## src/rtl/mano_mem_arbiter_if.sv

```systemverilog
// Bus bundle for mano_mem_arbiter: CPU port, DMA port, memory side, status.
// master = arbiter side, slave = requesters plus memory model.
interface mano_mem_arbiter_if #(
   parameter int AW = 12,
   parameter int DW = 16
);
   logic          cpu_rd;
   logic          cpu_wr;
   logic [AW-1:0] cpu_addr;
   logic [DW-1:0] cpu_wdata;
   logic [DW-1:0] cpu_rdata;
   logic          cpu_ready;
   logic          dma_rd;
   logic          dma_wr;
   logic [AW-1:0] dma_addr;
   logic [DW-1:0] dma_wdata;
   logic [DW-1:0] dma_rdata;
   logic          dma_ready;
   logic [AW-1:0] mem_addr;
   logic [DW-1:0] mem_wdata;
   logic          mem_rd;
   logic          mem_wr;
   logic [DW-1:0] mem_rdata;
   logic          owner;
   logic          busy;
   logic          err;

   modport master (
      input  cpu_rd, cpu_wr, cpu_addr, cpu_wdata,
      input  dma_rd, dma_wr, dma_addr, dma_wdata,
      input  mem_rdata,
      output cpu_rdata, cpu_ready, dma_rdata, dma_ready,
      output mem_addr, mem_wdata, mem_rd, mem_wr,
      output owner, busy, err
   );

   modport slave (
      output cpu_rd, cpu_wr, cpu_addr, cpu_wdata,
      output dma_rd, dma_wr, dma_addr, dma_wdata,
      output mem_rdata,
      input  cpu_rdata, cpu_ready, dma_rdata, dma_ready,
      input  mem_addr, mem_wdata, mem_rd, mem_wr,
      input  owner, busy, err
   );
endinterface

```

## src/rtl/mano_mem_arbiter.sv

```systemverilog
// Two-port (CPU/DMA) arbiter for the shared Mano main memory.
// Define MANO_ARB_RR_EN for round-robin; default is fixed CPU priority.
module mano_mem_arbiter #(
   parameter int AW      = 12,
   parameter int DW      = 16,
   parameter int MEM_LAT = 2
) (
   input logic                mclk,
   input logic                mrst,
   mano_mem_arbiter_if.master bus
);
   typedef enum logic [1:0] {
      IDLE,
      ACCESS,
      DONE
   } state_t;

   localparam logic [3:0] LAT_M1 = 4'(MEM_LAT - 1);

   state_t        state;
   state_t        state_d;
   logic [3:0]    cnt;
   logic          owner_q;
   logic          op_wr;
   logic          err_q;
   logic [AW-1:0] addr_q;
   logic [DW-1:0] wdata_q;
   logic [DW-1:0] cpu_rdata_q;
   logic [DW-1:0] dma_rdata_q;
   logic          cpu_req;
   logic          dma_req;
   logic          grant;
   logic          grant_dma;
   logic          last;

   assign cpu_req = bus.cpu_rd | bus.cpu_wr;
   assign dma_req = bus.dma_rd | bus.dma_wr;
   assign grant   = cpu_req | dma_req;
   assign last    = (cnt == 4'd0);

`ifdef MANO_ARB_RR_EN
   // On contention, the side that did not own the last grant wins.
   assign grant_dma = dma_req & (~cpu_req | ~owner_q);
`else
   assign grant_dma = dma_req & ~cpu_req;
`endif

   always_ff @(posedge mclk or negedge mrst) begin
      if (!mrst) state <= IDLE;
      else       state <= state_d;
   end

   always_comb begin
      state_d = state;
      unique case (state)
         IDLE:    if (grant) state_d = ACCESS;
         ACCESS:  if (last) state_d = DONE;
         DONE:    state_d = IDLE;
         default: state_d = IDLE;
      endcase
   end

   always_ff @(posedge mclk or negedge mrst) begin
      if (!mrst) begin
         cnt         <= 4'd0;
         owner_q     <= 1'b1;
         op_wr       <= 1'b0;
         err_q       <= 1'b0;
         addr_q      <= '0;
         wdata_q     <= '0;
         cpu_rdata_q <= '0;
         dma_rdata_q <= '0;
      end else if (state == IDLE && grant) begin
         owner_q <= grant_dma;
         cnt     <= LAT_M1;
         // rd together with wr is serviced as a write and flagged.
         if (grant_dma) begin
            addr_q  <= bus.dma_addr;
            wdata_q <= bus.dma_wdata;
            op_wr   <= bus.dma_wr;
            if (bus.dma_rd && bus.dma_wr) err_q <= 1'b1;
         end else begin
            addr_q  <= bus.cpu_addr;
            wdata_q <= bus.cpu_wdata;
            op_wr   <= bus.cpu_wr;
            if (bus.cpu_rd && bus.cpu_wr) err_q <= 1'b1;
         end
      end else if (state == ACCESS) begin
         if (!last) begin
            cnt <= cnt - 4'd1;
         end else if (!op_wr) begin
            if (owner_q) dma_rdata_q <= bus.mem_rdata;
            else         cpu_rdata_q <= bus.mem_rdata;
         end
      end
   end

   assign bus.mem_addr  = addr_q;
   assign bus.mem_wdata = wdata_q;
   assign bus.mem_rd    = (state == ACCESS) & ~op_wr;
   assign bus.mem_wr    = (state == ACCESS) & op_wr;
   assign bus.cpu_rdata = cpu_rdata_q;
   assign bus.dma_rdata = dma_rdata_q;
   assign bus.cpu_ready = (state == DONE) & ~owner_q;
   assign bus.dma_ready = (state == DONE) & owner_q;
   assign bus.owner     = owner_q;
   assign bus.busy      = (state != IDLE);
   assign bus.err       = err_q;
endmodule
```

## src/flat_wrapper.sv

```systemverilog
// flat-port wrapper written by rule: the top's interface ports become plain ports
module mano_mem_arbiter_flat 
#(
   parameter int AW      = 12,
   parameter int DW      = 16,
   parameter int MEM_LAT = 2
)
  (mclk, mrst, bus_cpu_rd, bus_cpu_wr, bus_cpu_addr, bus_cpu_wdata, bus_dma_rd, bus_dma_wr, bus_dma_addr, bus_dma_wdata, bus_mem_rdata, bus_cpu_rdata, bus_cpu_ready, bus_dma_rdata, bus_dma_ready, bus_mem_addr, bus_mem_wdata, bus_mem_rd, bus_mem_wr, bus_owner, bus_busy, bus_err);
  mano_mem_arbiter_if #(.AW(AW), .DW(DW)) bus_i ();
  input logic mclk;
  input logic mrst;
  input wire logic [$bits(bus_i.cpu_rd)-1:0] bus_cpu_rd;
  input wire logic [$bits(bus_i.cpu_wr)-1:0] bus_cpu_wr;
  input wire logic [$bits(bus_i.cpu_addr)-1:0] bus_cpu_addr;
  input wire logic [$bits(bus_i.cpu_wdata)-1:0] bus_cpu_wdata;
  input wire logic [$bits(bus_i.dma_rd)-1:0] bus_dma_rd;
  input wire logic [$bits(bus_i.dma_wr)-1:0] bus_dma_wr;
  input wire logic [$bits(bus_i.dma_addr)-1:0] bus_dma_addr;
  input wire logic [$bits(bus_i.dma_wdata)-1:0] bus_dma_wdata;
  input wire logic [$bits(bus_i.mem_rdata)-1:0] bus_mem_rdata;
  output wire logic [$bits(bus_i.cpu_rdata)-1:0] bus_cpu_rdata;
  output wire logic [$bits(bus_i.cpu_ready)-1:0] bus_cpu_ready;
  output wire logic [$bits(bus_i.dma_rdata)-1:0] bus_dma_rdata;
  output wire logic [$bits(bus_i.dma_ready)-1:0] bus_dma_ready;
  output wire logic [$bits(bus_i.mem_addr)-1:0] bus_mem_addr;
  output wire logic [$bits(bus_i.mem_wdata)-1:0] bus_mem_wdata;
  output wire logic [$bits(bus_i.mem_rd)-1:0] bus_mem_rd;
  output wire logic [$bits(bus_i.mem_wr)-1:0] bus_mem_wr;
  output wire logic [$bits(bus_i.owner)-1:0] bus_owner;
  output wire logic [$bits(bus_i.busy)-1:0] bus_busy;
  output wire logic [$bits(bus_i.err)-1:0] bus_err;
  assign bus_i.cpu_rd = bus_cpu_rd;
  assign bus_i.cpu_wr = bus_cpu_wr;
  assign bus_i.cpu_addr = bus_cpu_addr;
  assign bus_i.cpu_wdata = bus_cpu_wdata;
  assign bus_i.dma_rd = bus_dma_rd;
  assign bus_i.dma_wr = bus_dma_wr;
  assign bus_i.dma_addr = bus_dma_addr;
  assign bus_i.dma_wdata = bus_dma_wdata;
  assign bus_i.mem_rdata = bus_mem_rdata;
  assign bus_cpu_rdata = bus_i.cpu_rdata;
  assign bus_cpu_ready = bus_i.cpu_ready;
  assign bus_dma_rdata = bus_i.dma_rdata;
  assign bus_dma_ready = bus_i.dma_ready;
  assign bus_mem_addr = bus_i.mem_addr;
  assign bus_mem_wdata = bus_i.mem_wdata;
  assign bus_mem_rd = bus_i.mem_rd;
  assign bus_mem_wr = bus_i.mem_wr;
  assign bus_owner = bus_i.owner;
  assign bus_busy = bus_i.busy;
  assign bus_err = bus_i.err;
  mano_mem_arbiter #(.AW(AW), .DW(DW), .MEM_LAT(MEM_LAT)) u_core (.mclk(mclk), .mrst(mrst), .bus(bus_i));
endmodule
```

## config.mk

```make
export PLATFORM = asap7
export DESIGN_NAME = mano_mem_arbiter_flat
export DESIGN_NICKNAME = d
export VERILOG_FILES = /design/src/rtl/mano_mem_arbiter_if.sv /design/src/rtl/mano_mem_arbiter.sv /design/src/flat_wrapper.sv
export SDC_FILE = /design/constraint.sdc
export NUM_CORES = 1
export LEC_CHECK = 0
export ABC_AREA = 0
export BUFFER_PORTS_ARGS = -buffer_cell BUFx3_ASAP7_75t_R
export CORE_ASPECT_RATIO = 1.5
export CORE_MARGIN = 2
export CORE_UTILIZATION = 36
export CORNER = BC
export DETAILED_ROUTE_END_ITERATION = 8
export PLACE_DENSITY = 0.62
export SYNTH_ARGS = -nofsm -noshare
export SYNTH_HDL_FRONTEND = slang
export SYNTH_SLANG_ARGS = --single-unit
```

## constraint.sdc

```tcl
# times in ps, capacitances in fF
create_clock -name mclk -period 295 [get_ports mclk]
set_input_delay 14.75 -clock mclk [delete_from_list [all_inputs] [get_ports mclk]]
set_output_delay 14.75 -clock mclk [all_outputs]
set_load 5 [all_outputs]
```

Word-level counts from Yosys, hierarchy flattened
Cells that the tools add are included.
{"block": "totals", "inputBits": 78, "ff_bits": 69, "elab_cells": 53, "out_inout_bits": 67}
{"block": "op_classes", "add_sub_neg": 1, "eq_ne": 6, "n_reduce_logical": 13, "bitwise_logic": 12, "muxes": 12}
{"cell": "16-bit two-way mux", "n": 1}
{"cell": "12-bit two-way mux", "n": 1}
{"cell": "4-bit two-way mux", "n": 3}
{"cell": "5-bit AND reduction", "n": 2}
{"cell": "2-bit nonzero test", "n": 3}
{"cell": "1-bit bitwise AND", "n": 5}
{"cell": "4-bit zero test", "n": 1}
{"cell": "1-bit two-way mux", "n": 4}
{"cell": "2-bit two-way mux", "n": 2}
{"cell": "2-bit by 1-bit != test with 1-bit output, second input constant", "n": 2}
{"cell": "2-bit != test, second input constant", "n": 2}
{"cell": "1-bit NOT", "n": 4}
{"cell": "2-bit case mux with 2 select lines", "n": 1}
{"cell": "2-bit AND reduction", "n": 2}
{"cell": "4-bit by 1-bit subtractor with 4-bit output, second input constant", "n": 1}
{"cell": "1-bit logical AND", "n": 3}
{"cell": "1-bit OR", "n": 3}
{"cell": "3-bit AND reduction", "n": 1}
{"cell": "2-bit by 1-bit equality test with 1-bit output, second input constant", "n": 1}
{"cell": "2-bit equality test, second input constant", "n": 1}
{"cell": "2-bit zero test", "n": 1}

Depth between registers and ports, before layout
{"block": "depth", "word_depth": 5, "ltp_mapped": 5, "depth_no_buf": 4}

Worst setup path before layout
Ideal clock, no wire load.
{"block": "synth_timing", "kind": "reg2reg", "startpoint": "register u_core.state[0]", "endpoint": "register u_core.wdata_q[0] (netlist: u_core.bus.mem_wdata[0])", "required_time_ps": 280.2, "synth_period_minus_slack_ps": 180.1, "setup_slack_ps": 114.9, "stages_incl_launch_ff": 6, "path_buffers": 2, "setup_time_ps": 14.8, "t_arrival_ps": 165.2, "path_cell_list": "DFFASRHQNx1 NAND2x1 OR4x1 BUFx3 BUFx2 OA222x2"}
{"block": "synth_between", "elab_chain_len": 2}
{"item": "start, declared", "line_no": "mano_mem_arbiter.sv:20", "text": "state_t state;"}
{"item": "start signal, assigned", "line_no": "mano_mem_arbiter.sv:50", "text": "else state <= state_d;"}
{"item": "2-bit zero test", "line_no": "mano_mem_arbiter.sv:73", "text": "end else if (state == IDLE && grant) begin"}
{"item": "1-bit logical AND", "line_no": "mano_mem_arbiter.sv:73"}
{"item": "end signal, assigned", "line_no": "mano_mem_arbiter.sv:79", "text": "wdata_q <= bus.dma_wdata;"}
{"item": "end signal, assigned", "line_no": "mano_mem_arbiter.sv:84", "text": "wdata_q <= bus.cpu_wdata;"}
{"item": "end, declared", "line_no": "mano_mem_arbiter.sv:27", "text": "logic [DW-1:0] wdata_q;"}
No other way between the ends.
A chain may end at the register's enable or synchronous reset.

Worst setup path after layout
{"block": "layout_timing", "startpoint": "register u_core.state[1]", "endpoint": "register u_core.addr_q[6] (netlist: u_core.bus.mem_addr[6])"}
{"block": "layout_between", "elab_chain_len": 2}
{"item": "2-bit zero test", "line_no": "mano_mem_arbiter.sv:73"}
{"item": "1-bit logical AND", "line_no": "mano_mem_arbiter.sv:73"}
{"item": "end signal, assigned", "line_no": "mano_mem_arbiter.sv:78", "text": "addr_q <= bus.dma_addr;"}
{"item": "end signal, assigned", "line_no": "mano_mem_arbiter.sv:83", "text": "addr_q <= bus.cpu_addr;"}
{"item": "end, declared", "line_no": "mano_mem_arbiter.sv:26", "text": "logic [AW-1:0] addr_q;"}
No other way between the ends.

==> key figures <==
Critical path
  • Crit path capture type: flip-flop
  • RR Startpoint: u_core.state[1]
  • CP startpoint kind: flip-flop
  • Critical path's top delay family: simple AND/OR/NAND/NOR gates
  • Largest stage delay, worst path: roughly 75 ps
  • Slowest CP cell: OR4x1
  • Worst setup startpoint: u_core.state[1]
  • Crit Path Max Fanout: 29
  • CP Class: reg2reg
  • CP cell instances: NAND2x1 -> OR4x1 -> OA222x2 -> BUFx2
  • Worst path required time: around 330 ps
  • Critical path arrival: approximately 290 ps
  • WP buf/inv: 1

Floorplanning
  • Initial core utilization: about 37%
  • Die area: about 230 µm²
  • Die width: between 10 and 15 µm
  • I/O pin cnt: 145
  • Die height: about 18 µm
  • Core area: approximately 120 µm²
  • Std-Cell Rows: 50

Clock network
  • CTS tree: done
  • CTS clk-pin slew, worst paths: ~16 ps
  • Max clock buf depth: 2
  • Number of CTS-inserted buffers: 9
  • CTS resizes: 0
  • Clock Tree Root: BUFx4
  • Clock sinks: roughly 70
  • Clock insertion delay at the later pin of the skew report: between 40 and 50 ps
  • H-tree depth: 3

Layout
  • Most frequent cells in the layout: BUFx2, BUFx3, INVx1, DFFASRHQNx1, TIEHIx1
  • Final nets: 721
  • Layout cell share with drive strength beyond 1: 57.3%
  • Diodes inserted: 0
  • Commonest non-fill, non-tap cell in the layout: BUFx2
  • Area Overhead vs Synth: 65.0%
  • Fill count: about 630

STA
  • Headroom to the max-slew limit: roughly 47%
  • Setup Viol. Count Final: 0
  • Minimum clock period: around 260 ps
  • Worst slew pin tran: approximately 170 ps
  • Tcrit/Tclk final: a little under 90%
  • RSZ-0062 raised after global routing: false
  • Final-report max-slew violation count: 0
  • Fin Setup TNS: 0 ps
  • Fin. Hold Viols: 0
  • Clock skew: approximately 2.8 ps
  • Hold WS: about 1 ps
  • Fmax: just under 4000 MHz

Drt
  • Detailed-route DRC error count: 0
  • Initial DRC count: 185
  • Antenna-violating nets left: 0
  • Vias: 4115
  • Pre-antenna DRT Iters: 4
  • WL per Instance: 1.81 µm
  • Final wirelength: between 1 and 1.5 mm
  • Vias per cell: between 5 and 6

Status
  • Outcome: completed

GRT
  • GRT Total Usage: ~6.6%
  • Largest net degree at the start of global routing: 70
  • First-pass GRT wire length: 2.01 mm
  • Vias in the first global route: around 4000
  • Total gr overflow: 0

Hold path
  • Worst hold path type: in2async

Synth
  • Unique masters post-synth: 22
  • Mean post-synth cell area: ~0.16 µm²
  • Synth warn: 1
  • Post-Syn Instances: 288
  • Sequential share of the synthesized area: between 50% and 60%
  • Synth Cell Area: 45.7 µm²
  • Register bit total from synthesis: a little under 70

Job
  • Number of max-cap violations: 0

Power
  • Power density over the cells: 28100 mW/mm²
  • Lkg Pwr: 36.3 nW
  • Worst vdd rail ir drop: 6.11 mV
  • Tot Pwr: around 2.1 mW

Place
  • GPL Wtd Cong: about 0.53
  • Port buffer count: 144
  • DP Wirelength: 929 µm
==> path summary, 6_finish.rpt <==
| check | to | slack (ps) | depth (start not counted) |
|---|---|---|---|
| max | u_core.bus.mem_addr[6] | 36 | 4 |
| min | u_core.bus.mem_addr[2] | 1 | 2 |
| max reg2reg | u_core.bus.mem_addr[6] | 36 | 4 |
| min reg2reg | u_core.bus.owner | 45 | 1 |
| max in group asynchronous | u_core.bus.owner | 238 | 2 |
| min in group mclk | u_core.bus.dma_rdata[7] | 4 | 4 |
==> logic make-up (layout without fill, tap and decap cells) <==
logic type      after synthesis  in the layout  share of synthesized area, %
buf+inv                      91            383                          10.6
other cells                   1             69                        0.0958
flops                        69             69                          57.3
compound gates               72             72                          20.4
simple gates                 55             55                          11.7
==> repair_timing <==
item / in CTS / in global routing
setup endpoints to repair: 0 / 0
endpoints found under the hold margin: 83 / 27
setup buffers: 0 / 0
hold buffers: 121 / 27
==> cells in the mapped netlist, drive strengths merged <==
| library cell | instances | share of area [%] |
|---|---|---|
| AND5 | 2 | 1.3 |
| AND2 | 2 | 0.38 |
| NOR2 | 34 | 6.5 |
| DFFASRHQN | 69 | 57 |
| OA211 | 2 | 0.51 |
| OR3 | 2 | 0.38 |
| OA21 | 1 | 0.22 |
| TIEHI | 1 | 0.096 |
| AOI21 | 3 | 0.77 |
| AND4 | 5 | 1.1 |
| OA222 | 28 | 11 |
| OAI21 | 1 | 0.26 |
| NAND2 | 2 | 0.38 |
| BUF | 17 | 3.5 |
| AO21 | 37 | 7.9 |
| AND3 | 6 | 1.1 |
| OR4 | 2 | 0.45 |
| INV | 74 | 7.1 |
==> area by class of cell <==
class	instances	area, µm²	area share (%)
multi-input cells	127	14.7	19.4
repair buffers	293	23.5	31.1
flip-flops and latches	69	26.2	34.7
well taps	100	2.92	3.87
inverters	74	3.24	4.29
clock inverters	2	0.160	0.213
clock buffers	14	1.75	2.32
tie cells	69	3.02	4.00
==> flip-flops by register name (all words and copies together), names as in the netlist <==
signal,cells
u_core.bus.cpu_rdata,16
u_core.bus.dma_rdata,16
u_core.bus.mem_wdata,16
u_core.bus.mem_addr,12
u_core.cnt,4
u_core.state,2
u_core.bus.err,1
u_core.bus.owner,1
u_core.op_wr,1
==> per-layer routing <==
layer  share of wire, %  wire, µm  track usage (%)
M3                   47       639             12.4
M2                   32       436             11.9
M5                  5.0        68             3.19
M7                    0         0                0
M4                   15       207             5.14
M6                    0         0                0
==> power breakdown <==
group | switching [mW] | leakage (nW) | internal, mW
Clock | 0.123 | 1.53 | 0.149
Sequential | 0.0938 | 7.95 | 0.547
Combinational | 0.609 | 26.8 | 0.593
Total | 0.826 | 36.3 | 1.29
==> metrics by stage <==
stage	util (%)	instance area, µm²	instances	worst slack [ps]
after detailed placement	50.9	62.7	584	59.0
after global placement	50.9	62.7	584	64.1
after floorplan	-	48.7	356	115
after global routing	61.2	75.4	748	30.5
final	61.2	75.4	748	36.4
after CTS	59.6	73.4	721	43.2
(Power assumes the default switching activity.)
